[config.mk]
export PLATFORM = asap7
export DESIGN_NAME = clk_div_monitor_flat
export DESIGN_NICKNAME = d
export VERILOG_FILES = /design/src/rtl/clk_div_pkg.sv /design/src/rtl/clk_div_monitor_if.sv /design/src/rtl/clk_edge_sync.sv /design/src/rtl/clk_div_monitor.sv /design/src/flat_wrapper.sv
export SDC_FILE = /design/constraint.sdc
export NUM_CORES = 1
export LEC_CHECK = 0
export BUFFER_PORTS_ARGS = -buffer_cell BUFx2_ASAP7_75t_R
export CORE_MARGIN = 1
export CORE_UTILIZATION = 55
export CORNER = BC
export DETAILED_ROUTE_END_ITERATION = 16
export PLACE_DENSITY_LB_ADDON = 0.12
export SYNTH_ARGS = -nofsm -noshare
export SYNTH_HDL_FRONTEND = slang
export SYNTH_HIERARCHICAL = 1
export SYNTH_MINIMUM_KEEP_SIZE = 0
export SYNTH_SLANG_ARGS = --single-unit
[constraint.sdc]
# times in ps, capacitances in fF
create_clock -name clk -period 380 [get_ports clk]
set_clock_uncertainty 15 [all_clocks]
set_input_delay 19 -clock clk [delete_from_list [all_inputs] [get_ports clk]]
set_output_delay 19 -clock clk [all_outputs]
set_load 5 [all_outputs]
[src/rtl/clk_div_pkg.sv]
// rtl/clk_div_pkg.sv - shared FSM encoding and default constants for the clock divider monitor
package clk_div_pkg;

  typedef enum logic [1:0] {
    ST_IDLE    = 2'd0,
    ST_MEASURE = 2'd1,
    ST_LOCKED  = 2'd2,
    ST_STUCK   = 2'd3
  } mon_state_e;

  localparam int DEF_CNT_W      = 8;
  localparam int DEF_EXP_PERIOD = 12;
  localparam int DEF_EXP_HIGH   = 6;
  localparam int DEF_LOCK_COUNT = 4;

endpackage

[src/rtl/clk_div_monitor_if.sv]
// rtl/clk_div_monitor_if.sv - measurement/status bundle driven by the monitor
interface clk_div_monitor_if
  import clk_div_pkg::*;
#(
  parameter int CNT_W = DEF_CNT_W
);
  logic [CNT_W-1:0] period_o;
  logic [CNT_W-1:0] high_o;
  logic             meas_valid;
  logic             locked;
  logic             err;
  logic             timeout;

  modport master (output period_o, high_o, meas_valid, locked, err, timeout);
  modport slave  (input  period_o, high_o, meas_valid, locked, err, timeout);
endinterface

[src/rtl/clk_edge_sync.sv]
// rtl/clk_edge_sync.sv - two-flop synchronizer plus one-flop delay yielding rise/fall/level strobes
module clk_edge_sync (
  input  logic clk,
  input  logic rst_n,
  input  logic d_i,
  output logic rise_o,
  output logic fall_o,
  output logic level_o
);
  logic [1:0] sync_q;
  logic       dly_q;

  always_ff @(posedge clk or negedge rst_n) begin
    if (!rst_n) begin
      sync_q <= 2'b00;
      dly_q  <= 1'b0;
    end else begin
      sync_q <= {sync_q[0], d_i};
      dly_q  <= sync_q[1];
    end
  end

  assign level_o = sync_q[1];
  assign rise_o  = sync_q[1] & ~dly_q;
  assign fall_o  = ~sync_q[1] & dly_q;
endmodule

[src/rtl/clk_div_monitor.sv]
// rtl/clk_div_monitor.sv - measures period/high time of a divided clock and tracks lock/stuck status
module clk_div_monitor
  import clk_div_pkg::*;
#(
  parameter int CNT_W      = DEF_CNT_W,
  parameter int EXP_PERIOD = DEF_EXP_PERIOD,
  parameter int EXP_HIGH   = DEF_EXP_HIGH,
  parameter int LOCK_COUNT = DEF_LOCK_COUNT
) (
  input  logic               clk,
  input  logic               rst,
  input  logic               clk_in,
  clk_div_monitor_if.master  mon
);
  localparam int MATCH_W = $clog2(LOCK_COUNT + 1);

  mon_state_e       state_q, state_d;
  logic [MATCH_W-1:0] match_q, match_d;
  logic [CNT_W-1:0] cnt_q, period_q, high_q;
  logic             meas_valid_q, err_q;
  logic             rise, fall, level;
  logic             sat, hit;
  logic             measuring, locked_c, timeout_c;
  logic             unused_level;

  clk_edge_sync u_sync (
    .clk     (clk),
    .rst_n   (rst),
    .d_i     (clk_in),
    .rise_o  (rise),
    .fall_o  (fall),
    .level_o (level)
  );
  assign unused_level = level;

  assign sat = (cnt_q == {CNT_W{1'b1}});
  assign hit = (cnt_q == CNT_W'(EXP_PERIOD)) && (high_q == CNT_W'(EXP_HIGH));

  always_ff @(posedge clk or negedge rst) begin
    if (!rst) begin
      state_q <= ST_IDLE;
      match_q <= '0;
    end else begin
      state_q <= state_d;
      match_q <= match_d;
    end
  end

  // A rise always takes priority over saturation in the same cycle.
  always_comb begin
    state_d = state_q;
    match_d = match_q;
    case (state_q)
      ST_IDLE: begin
        if (rise) begin
          state_d = ST_MEASURE;
        end else if (sat) begin
          state_d = ST_STUCK;
          match_d = '0;
        end
      end
      ST_MEASURE, ST_LOCKED: begin
        if (rise) begin
          if (!hit) begin
            state_d = ST_MEASURE;
            match_d = '0;
          end else if (state_q == ST_MEASURE) begin
            match_d = match_q + MATCH_W'(1);
            if (match_q == MATCH_W'(LOCK_COUNT - 1)) state_d = ST_LOCKED;
          end
        end else if (sat) begin
          state_d = ST_STUCK;
          match_d = '0;
        end
      end
      ST_STUCK: begin
        if (rise) state_d = ST_MEASURE;
      end
      default: state_d = ST_IDLE;
    endcase
  end

  always_comb begin
    measuring = 1'b0;
    locked_c  = 1'b0;
    timeout_c = 1'b0;
    case (state_q)
      ST_MEASURE: measuring = 1'b1;
      ST_LOCKED: begin
        measuring = 1'b1;
        locked_c  = 1'b1;
      end
      ST_STUCK: timeout_c = 1'b1;
      default: ;
    endcase
  end

  always_ff @(posedge clk or negedge rst) begin
    if (!rst) begin
      cnt_q        <= '0;
      period_q     <= '0;
      high_q       <= '0;
      meas_valid_q <= 1'b0;
      err_q        <= 1'b0;
    end else begin
      if (rise)      cnt_q <= CNT_W'(1);
      else if (!sat) cnt_q <= cnt_q + CNT_W'(1);
      if (fall) high_q <= cnt_q;
      if (rise && measuring) period_q <= cnt_q;
      meas_valid_q <= rise & measuring;
      err_q        <= rise & measuring & ~hit;
    end
  end

  assign mon.period_o   = period_q;
  assign mon.high_o     = high_q;
  assign mon.meas_valid = meas_valid_q;
  assign mon.err        = err_q;
  assign mon.locked     = locked_c;
  assign mon.timeout    = timeout_c;
endmodule

[src/flat_wrapper.sv]
// flat-port wrapper written by rule: the top's interface ports become plain ports
module clk_div_monitor_flat import clk_div_pkg::*;
#(
  parameter int CNT_W      = DEF_CNT_W,
  parameter int EXP_PERIOD = DEF_EXP_PERIOD,
  parameter int EXP_HIGH   = DEF_EXP_HIGH,
  parameter int LOCK_COUNT = DEF_LOCK_COUNT
)
  (clk, rst, clk_in, mon_period_o, mon_high_o, mon_meas_valid, mon_locked, mon_err, mon_timeout);
  clk_div_monitor_if #(.CNT_W(CNT_W)) mon_i ();
  input  logic clk;
  input  logic rst;
  input  logic clk_in;
  output wire logic [$bits(mon_i.period_o)-1:0] mon_period_o;
  output wire logic [$bits(mon_i.high_o)-1:0] mon_high_o;
  output wire logic [$bits(mon_i.meas_valid)-1:0] mon_meas_valid;
  output wire logic [$bits(mon_i.locked)-1:0] mon_locked;
  output wire logic [$bits(mon_i.err)-1:0] mon_err;
  output wire logic [$bits(mon_i.timeout)-1:0] mon_timeout;
  assign mon_period_o = mon_i.period_o;
  assign mon_high_o = mon_i.high_o;
  assign mon_meas_valid = mon_i.meas_valid;
  assign mon_locked = mon_i.locked;
  assign mon_err = mon_i.err;
  assign mon_timeout = mon_i.timeout;
  clk_div_monitor #(.CNT_W(CNT_W), .EXP_PERIOD(EXP_PERIOD), .EXP_HIGH(EXP_HIGH), .LOCK_COUNT(LOCK_COUNT)) u_core (.clk(clk), .rst(rst), .clk_in(clk_in), .mon(mon_i));
endmodule
; Word level (Yosys, flattened, before mapping)
; Index checks and enable logic that the tools add are counted.
[totals]
input_bits = 3
elab_cells = 56
regBits = 34
out_inout_bits = 20
[op_classes]
n_mux = 19
reduce_logical = 7
n_bitwise = 7
n_eq_ne = 12
add_sub_neg = 2
[ops]
columns = op, n
row1 = 2-to-1 mux 8 bit, 2
row2 = 2-to-1 mux 3 bit, 5
row3 = 2-to-1 mux 2 bit, 7
row4 = "adder 8 x 1 -> 8 bit, second input constant", 1
row5 = "equality test 8 x 3 -> 1 bit, second input constant", 1
row6 = "equality test 8 x 4 -> 1 bit, second input constant", 1
row7 = "equality test 8 bit, second input constant", 1
row8 = "!= test 4 bit, second input constant", 2
row9 = case mux 2 bit (3 select lines), 1
row10 = case mux 3 bit (2 select lines), 1
row11 = AND reduction 3 bit, 2
row12 = bitwise AND 1 bit, 4
row13 = "equality test 2 bit, second input constant", 2
row14 = "!= test 2 x 1 -> 1 bit, second input constant", 2
row15 = "adder 3 x 1 -> 3 bit, second input constant", 1
row16 = "equality test 3 x 2 -> 1 bit, second input constant", 1
row17 = 2-to-1 mux 1 bit, 3
row18 = inverter 1 bit, 3
row19 = "equality test 2 x 1 -> 1 bit, second input constant", 1
row20 = logical AND 1 bit, 2
row21 = logical NOT 2 bit, 1
row22 = "!= test 2 bit, second input constant", 1
row23 = nonzero test 2 bit, 1
row24 = OR reduction 2 bit, 1

; Logic depth before layout (Yosys ltp)
; Gate-level depths: netlist of run 1.
[logic_depth]
ltp_word = 6
depth_mapped = 8
mapped_depth_nobuf = 6

; Hierarchy
; Netlist of run 1, hierarchy kept.
[modules_own_cells]
columns = mod, cells_per_inst, instances, area_each_um2
row1 = clk_div_monitor, 159, 1, 23.182
row2 = clk_edge_sync, 8, 1, 1.545

; Least setup slack after synthesis of run 1
; No wires, ideal clock.
[synth_path]
kind = register to register
start = reg u_core.cnt_q[5]
end = reg u_core.match_q[1]
path_slack_ps = 162.0
synth_period_minus_slack_ps = 218.0
stages_incl_launch_ff = 7
setup_time_ps = 14.6
arrival_ps = 188.4
n_path_buf = 1
t_required_ps = 350.4
path_cell_list = DFFASRHQNx1 BUFx6f AND4x1 AND5x1 AND5x2 AND5x1 AO21x2
[synth_via]
elab_chain_len = 5
[synth_lines]
columns = element, line
row1 = from (decl), clk_div_monitor.sv:19  ; logic [CNT_W-1:0] cnt_q, period_q, high_q;
row2 = from (signal assigned), clk_div_monitor.sv:107  ; else if (!sat) cnt_q <= cnt_q + CNT_W'(1);
row3 = equality test 8 x 4 -> 1 bit, clk_div_monitor.sv:37  ; assign hit = (cnt_q == CNT_W'(EXP_PERIOD)) && (high_q == CNT_W'(EXP_HIGH));
row4 = logical AND 1 bit, clk_div_monitor.sv:37
row5 = 2-to-1 mux 3 bit, clk_div_monitor.sv:64  ; if (!hit) begin
row6 = 2-to-1 mux 3 bit, clk_div_monitor.sv:63  ; if (rise) begin
row7 = case mux 3 bit (2 select lines), clk_div_monitor.sv:53  ; case (state_q)
row8 = to (signal assigned), clk_div_monitor.sv:45  ; match_q <= match_d;
row9 = to (decl), clk_div_monitor.sv:18  ; logic [MATCH_W-1:0] match_q, match_d;
; Parallel ways exist; a longest one is shown, timed or not. The select of a mux whose other input is x is not followed.
; A chain may end at the register's enable or synchronous reset.

; Final worst setup path of run 1
; Same ends and word-level chain as after synthesis.

==> results.py, run 1 <==
metrics = {
    "die": {
        "io_pins": 23,
        "die-area_um2": 75.78,
        "fp.dieW_um": 8.705,
        "fp.coreArea_um2": 43.04,
        "rows": 24,
        "initial_utilization_pct": 57.45,
        "dieHeight_um": 8.705,
    },
    "power_and_ir_drop": {
        "leakagePower_uw": 0.01320,
        "ir_worst_vdd_mv": 1.665,
        "combPwrFrac_pct": 26.5,
        "power.density_nw_per_um2": 11070,
        "internal_power_uw": 212.1,
        "seqPwrFrac_pct": 44.3,
        "clockPowerShare_pct": 29.1,
        "total_power_uw": 322.7,
        "switching_share_pct": 34.26,
        "p_switching_uw": 110.6,
    },
    "worst_setup_path": {
        "worstSetupPathType": "reg2reg",
        "start_kind": "register",
        "cp-end-kind": "register",
        "crit_arrival_ps": 249,
        "critPathRequiredTime_ps": 389,
        "cp_max_fo": 10,
    },
    "cts": {
        "cts_sinks": 34,
        "cts_setup_buffers": 0,
        "clk_path_buf_depth": 2,
        "htreeDepth": 2,
        "post_cts_resized": 0,
        "clock_latency_ps": 37,
        "cts_tree": "built",
        "numCtsBuffers": 5,
        "clock-root-buffer": "BUFx2",
        "clk_transition_reported_paths_ps": 23,
    },
    "timing": {
        "slew-limit-headroom_pct": 65.16,
        "hold_viol": 0,
        "tns_ps": 0,
        "period_share_pct": 63.25,
        "rsz0062_at_grt": "no",
        "holdWs_ps": 3.293,
        "max_freq_ghz": 4.160,
        "max_slew.worst_pin.slew_ps": 111.5,
        "drv_slew": 0,
        "min_period_ps": 240.4,
        "setup_violations": 0,
    },
    "finish": {
        "multiInputGateArea_um2": 9.142,
        "areaGrowthSynthToFinish_pct": 17.86,
        "ff_latch_area_um2": 12.89,
        "n_antenna_cell": 0,
        "layout-drive-gt1-share_pct": 34.08,
        "final_cell_area_um2": 29.15,
        "nets": 225,
        "fill_cells": 227,
        "fin_cells": 271,
    },
    "synth": {
        "synth_warnings": 34,
        "synth_compound_area_share_pct": 15.27,
        "syn-cell-area_um2": 24.73,
        "ys_types": 32,
        "yosys.area_share.adder_pct": 0,
        "synth-simple-area-share_pct": 20.40,
        "ys_ff_latch": 34,
        "postSynthCellCount": 167,
        "ys_seq_area_share_pct": 52.12,
        "avgSynthCellArea_um2": 0.1481,
        "synth_comb_area_leader": "simple AND/OR/NAND/NOR gates",
        "synth_xor_area_share_pct": 1.297,
    },
    "route": {
        "finalWirelength_um": 394,
        "remaining_drc_errors": 0,
        "vias": 1569,
        "wl_m2_um": 144,
        "routed-wl-m4_um": 31,
        "vias_per_cell": 5.790,
        "m3_length_um": 203,
        "firstDrtPassIters": 4,
        "antenna_left": 0,
        "wl_per_cell_um": 1.454,
        "drt_iter0_drc": 46,
        "top_layer_used": "M5",
    },
    "place": {
        "dpl-instance-area_um2": 27.86,
        "dp.cells": 257,
        "port_buffers": 22,
        "dp_hpwl_um": 281,
        "place.gp.congestion": 0.4917,
    },
    "run_status": {
        "status": "complete, no violations",
    },
    "global_route": {
        "grt_pass1_vias": 1448,
        "grtUsageTotal_pct": 6.819,
        "grt_max_degree": 35,
        "overflow": 0,
        "grt_pass1_wl_um": 653,
    },
    "flow_run": {
        "cap_violations": 0,
    },
    "worst_hold_path": {
        "hold_path_class": "in2async",
    },
}
[cells by family (layout without fill, tap and decap cells)]
| family | count (synthesis) | count (layout) |
|---|---|---|
| and+or+nand+nor | 53 | 53 |
| buffers and inverters | 41 | 65 |
| AOI/OAI and AO/OA | 35 | 35 |
| DFF | 34 | 34 |
| other | 2 | 34 |
| xor gates and xnor gates | 2 | 2 |
[routing by layer]
metal / global-route usage [%] / vias to the layer above
M1: - / 605
M4: 2.863 / 17
M6: 0 / 0
M7: 0 / -
M3: 13.56 / 82
M5: 2.828 / 0
M2: 14.15 / 865
[cell usage after synthesis]
cell type / n / share of area (%)
AND2x2: 6 / 2.1
AND2x4: 1 / 0.59
AND3x1: 4 / 1.4
AND3x2: 1 / 0.41
AND4x1: 2 / 0.83
AND5x1: 2 / 0.94
AND5x2: 1 / 1.2
AO21x1: 4 / 1.4
AO21x2: 2 / 0.83
AO221x1: 1 / 0.59
AO221x2: 1 / 0.65
AO22x1: 1 / 0.53
AO32x1: 1 / 0.47
AOI21x1: 2 / 0.94
BUFx2: 5 / 1.5
BUFx3: 2 / 0.71
BUFx6f: 5 / 2.9
DFFASRHQNx1: 34 / 52
INVx1: 27 / 4.8
INVx3: 1 / 0.29
INVx4: 1 / 0.35
NAND2x1: 21 / 7.4
NOR2x1: 7 / 2.5
OA211x2: 4 / 1.9
OA21x2: 17 / 7.0
OAI21x1: 2 / 0.94
OR2x2: 2 / 0.71
OR3x1: 4 / 1.4
OR3x2: 1 / 0.41
OR5x1: 1 / 0.47
TIEHIx1: 2 / 0.35
XOR2x2: 2 / 1.3
[cells in the final DEF (no fill, tap or decap), types with 2 or more instances in the layout]
| cell type | count |
|---|---|
| AO21x1 | 4 |
| OR3x1 | 4 |
| TIEHIx1 | 34 |
| AND3x1 | 4 |
| OAI21x1 | 2 |
| XOR2x2 | 2 |
| OA21x2 | 17 |
| NAND2x1 | 21 |
| OA211x2 | 4 |
| AND5x1 | 2 |
| BUFx2 | 34 |
| DFFASRHQNx1 | 34 |
| AND4x1 | 2 |
| INVx1 | 27 |
| AOI21x1 | 2 |
| OR2x2 | 2 |
| AND2x2 | 6 |
| NOR2x1 | 7 |
| AO21x2 | 2 |
[sequential cells by signal (all words and copies together), names as in the netlist]
register	count
u_core/cnt_q	8
u_core/mon.high_o	8
u_core/mon.period_o	8
u_core/match_q	3
u_core/state_q	2
u_core/u_sync/sync_q	2
u_core/mon.err	1
u_core/mon.meas_valid	1
u_core/u_sync/dly_q	1
[through the flow]
stage / setup WS, ps / utilization (%)
floorplan: 162.0 / -
global placement: 149.2 / 64.74
detailed placement: 146.0 / 64.74
CTS: 140.7 / 67.72
global route: 135.9 / 67.72
finish: 139.6 / 67.72
[final timing paths]
check	end	slack [ps]	cells after the start	from
min in group clk	u_core/u_sync/sync_q[0]	11	5	clk_in
hold / removal	u_core/mon.period_o[2]	3	3	rst
max in group asynchronous	u_core/mon.period_o[6]	319	3	rst
hold reg to reg	u_core/u_sync/sync_q[1]	18	1	u_core/u_sync/sync_q[0]
setup / recovery	u_core/match_q[1]	140	5	u_core/cnt_q[5]
setup reg to reg	u_core/match_q[1]	140	5	u_core/cnt_q[5]
[power by group through the flow]
stage	Sequential, uW	Combinational, uW	Clock (uW)
final	143	85.5	94.1
after global routing	144	89.3	99.2
after CTS	143	85.9	94.9
after detailed placement	146	84.1	0
after global placement	146	83.7	0
after floorplan	136	82.5	0
[worst max-delay path, stage by stage, from the launching register on]
cell	delay, ps
DFFASRHQNx1	66
AND4x1	28
AND5x1	32
AND5x2	38
AND5x1	32
AO21x2	13
[repair_timing]
action	4_1_cts	5_1_grt
hold endpoints to repair	35	0
setup endpoints to repair	0	0
hold buffers	6	0
[final cells by class]
| cell class | instances | area share (%) |
|---|---|---|
| Clock buffer | 8 | 2.901 |
| Inverter | 29 | 4.602 |
| Multi-Input combinational cell | 90 | 31.37 |
| Sequential cell | 34 | 44.22 |
| Tap cell | 48 | 4.802 |
| Tie cell | 34 | 5.103 |
| Timing Repair Buffer | 28 | 7.004 |
Note: power is estimated with default switching activity, not from simulation.
==> inputs of run 2 (changes only) <==
==> constraint.sdc (replaced) <==
# times in ps, capacitances in fF
create_clock -name clk -period 240 [get_ports clk]
set_clock_uncertainty 15 [all_clocks]
set_input_delay 12 -clock clk [delete_from_list [all_inputs] [get_ports clk]]
set_output_delay 12 -clock clk [all_outputs]
set_load 5 [all_outputs]
==> run 2 against run 1 <==
Effect of this change:
- clock-buffer cell count fell by 1
- sequential share of layout area fell by 0.91 points
- worst setup slack got worse by 110 ps
- total power rose by 47%
- register-to-register slack got worse by 110 ps
- non-clock buffer count rose by 11
- utilization rose by 1.4 points
- critical path type unchanged
==> results.py, run 2 (same netlist as run 1, synthesis figures left out) <==
metrics = {
    "global_route": {
        "overflow": 0,
        "grtUsageTotal_pct": 6.871,
        "grt_pass1_vias": 1505,
        "grt_use_m3_pct": 13.39,
        "grt-busiest-layer": "M2",
        "grt_max_degree": 35,
        "use_m4_pct": 2.161,
        "grt_use_m2_pct": 14.84,
        "grt_pass1_wl_um": 665,
    },
    "timing": {
        "max_freq_ghz": 4.735,
        "max_slew.worst_pin.slew_ps": 110.0,
        "drv_slew": 0,
        "setup_violations": 0,
        "hold_viol": 0,
        "rsz0062_at_grt": "no",
        "min_period_ps": 211.2,
        "period_share_pct": 87.99,
        "slew-limit-headroom_pct": 65.62,
        "tns_ps": 0,
    },
    "finish": {
        "n_antenna_cell": 0,
        "fin_cells": 281,
        "final_cell_area_um2": 29.76,
        "ff_latch_area_um2": 12.89,
        "multiInputGateArea_um2": 9.142,
        "utilization_pct": 69.14,
        "fill_cells": 235,
        "layout-drive-gt1-share_pct": 36.91,
        "final_cell_mix": "BUFx2 (36), DFFASRHQNx1 (34), TIEHIx1 (34)",
        "final_common_cell": "BUFx2",
        "areaGrowthSynthToFinish_pct": 20.34,
        "nets": 236,
    },
    "route": {
        "vias": 1631,
        "wl_per_cell_um": 1.367,
        "firstDrtPassIters": 2,
        "antenna_left": 0,
        "vias_per_cell": 5.804,
        "routed-wl-m4_um": 33,
        "remaining_drc_errors": 0,
        "finalWirelength_um": 384,
        "wl_m2_um": 140,
        "m3_length_um": 193,
        "drt_iter0_drc": 36,
    },
    "flow_run": {
        "cap_violations": 0,
    },
    "die": {
        "initial_utilization_pct": 57.45,
        "rows": 24,
        "io_pins": 23,
        "dieHeight_um": 8.705,
        "fp.dieW_um": 8.705,
        "die-area_um2": 75.78,
        "fp.coreArea_um2": 43.04,
    },
    "worst_setup_path": {
        "worstSetupPathType": "reg2reg",
        "cp-end-kind": "register",
        "r2r-start": "u_core/cnt_q[5]",
        "crit_arrival_ps": 220,
        "critPathRequiredTime_ps": 249,
        "reg2reg_slack_ps": 29,
        "worst_r2r_path_depth": 5,
        "cp_max_fo": 10,
        "start_kind": "register",
        "r2r-end": "u_core/match_q[1]",
    },
    "place": {
        "dp_hpwl_um": 291.2,
        "place.gp.congestion": 0.4941,
        "dp.cells": 267,
        "dpl-instance-area_um2": 28.74,
        "port_buffers": 22,
    },
    "cts": {
        "clock_latency_ps": 37,
        "htreeDepth": 2,
        "clk_transition_reported_paths_ps": 21,
        "clk_path_buf_depth": 2,
        "cts_sinks": 34,
        "clock-root-buffer": "BUFx2",
        "numCtsBuffers": 5,
        "post_cts_resized": 0,
        "cts_tree": "built",
    },
    "power_and_ir_drop": {
        "total_power_uw": 475.6,
        "power.density_nw_per_um2": 15980,
        "leakagePower_uw": 0.01401,
        "ir_worst_vdd_mv": 2.986,
    },
    "worst_hold_path": {
        "hold_path_class": "in2reg",
        "hold_depth": 5,
        "worstHoldStart": "clk_in",
        "whs_endpoint": "u_core/u_sync/sync_q[0]",
    },
    "run_status": {
        "status": "complete, no violations",
    },
}
-- run 2: cell types whose count changed in the layout (fill, tap and decap cells not counted) --
cell and delta:
BUFx12 -1, BUFx8 -1, BUFx2 +2, BUFx3 +10
-- run 2: worst max path at each step --
stage               slack (ps)                 start                 to
finish                      29       u_core/cnt_q[5]  u_core/match_q[1]
global route                25       u_core/cnt_q[6]  u_core/match_q[1]
CTS                         29       u_core/cnt_q[5]  u_core/match_q[1]
detailed placement          32       u_core/cnt_q[5]  u_core/match_q[1]
global placement            34  u_core/mon.high_o[3]  u_core/match_q[1]
floorplan                   22       u_core/cnt_q[5]  u_core/match_q[1]
-- run 2: routing by layer --
layer	up-vias	share of wire, %
M1	626	-
M4	18	8.6
M3	83	50
M6	0	0
M5	0	4.4
M2	904	36
M7	-	0
-- run 2: power breakdown --
group / internal, uW / switching, uW
clock network: 38.7 / 63.8
logic: 66.6 / 95.3
registers: 198 / 12.7
total: 304 / 172
-- run 2: timing repair --
item / CTS / global route
hold buffers: 7 / 0
endpoints found under the hold margin: 35 / 0
setup buffers: 0 / 0
-- run 2: layout make-up --
type / count / area share [%]
Sequential cell: 34 / 43.31
Inverter: 29 / 4.508
Clock buffer: 7 / 1.715
Multi-Input combinational cell: 90 / 30.72
Tap cell: 48 / 4.704
Timing Repair Buffer: 39 / 10.04
Tie cell: 34 / 4.998
-- run 2: per-stage QoR --
step | setup WS [ps] | hold slack [ps]
CTS | 28.94 | 3.574
floorplan | 21.99 | -19.90
detailed placement | 32.37 | -1.897
finish | 28.82 | 5.379
global placement | 34.45 | -1.823
global route | 24.99 | 3.479
-- run 2: critical path, stage by stage, from the launching register on --
cell	delay, ps
DFFASRHQNx1	45
AND4x1	23
AND5x1	31
AND5x2	38
AND5x1	32
AO21x2	13
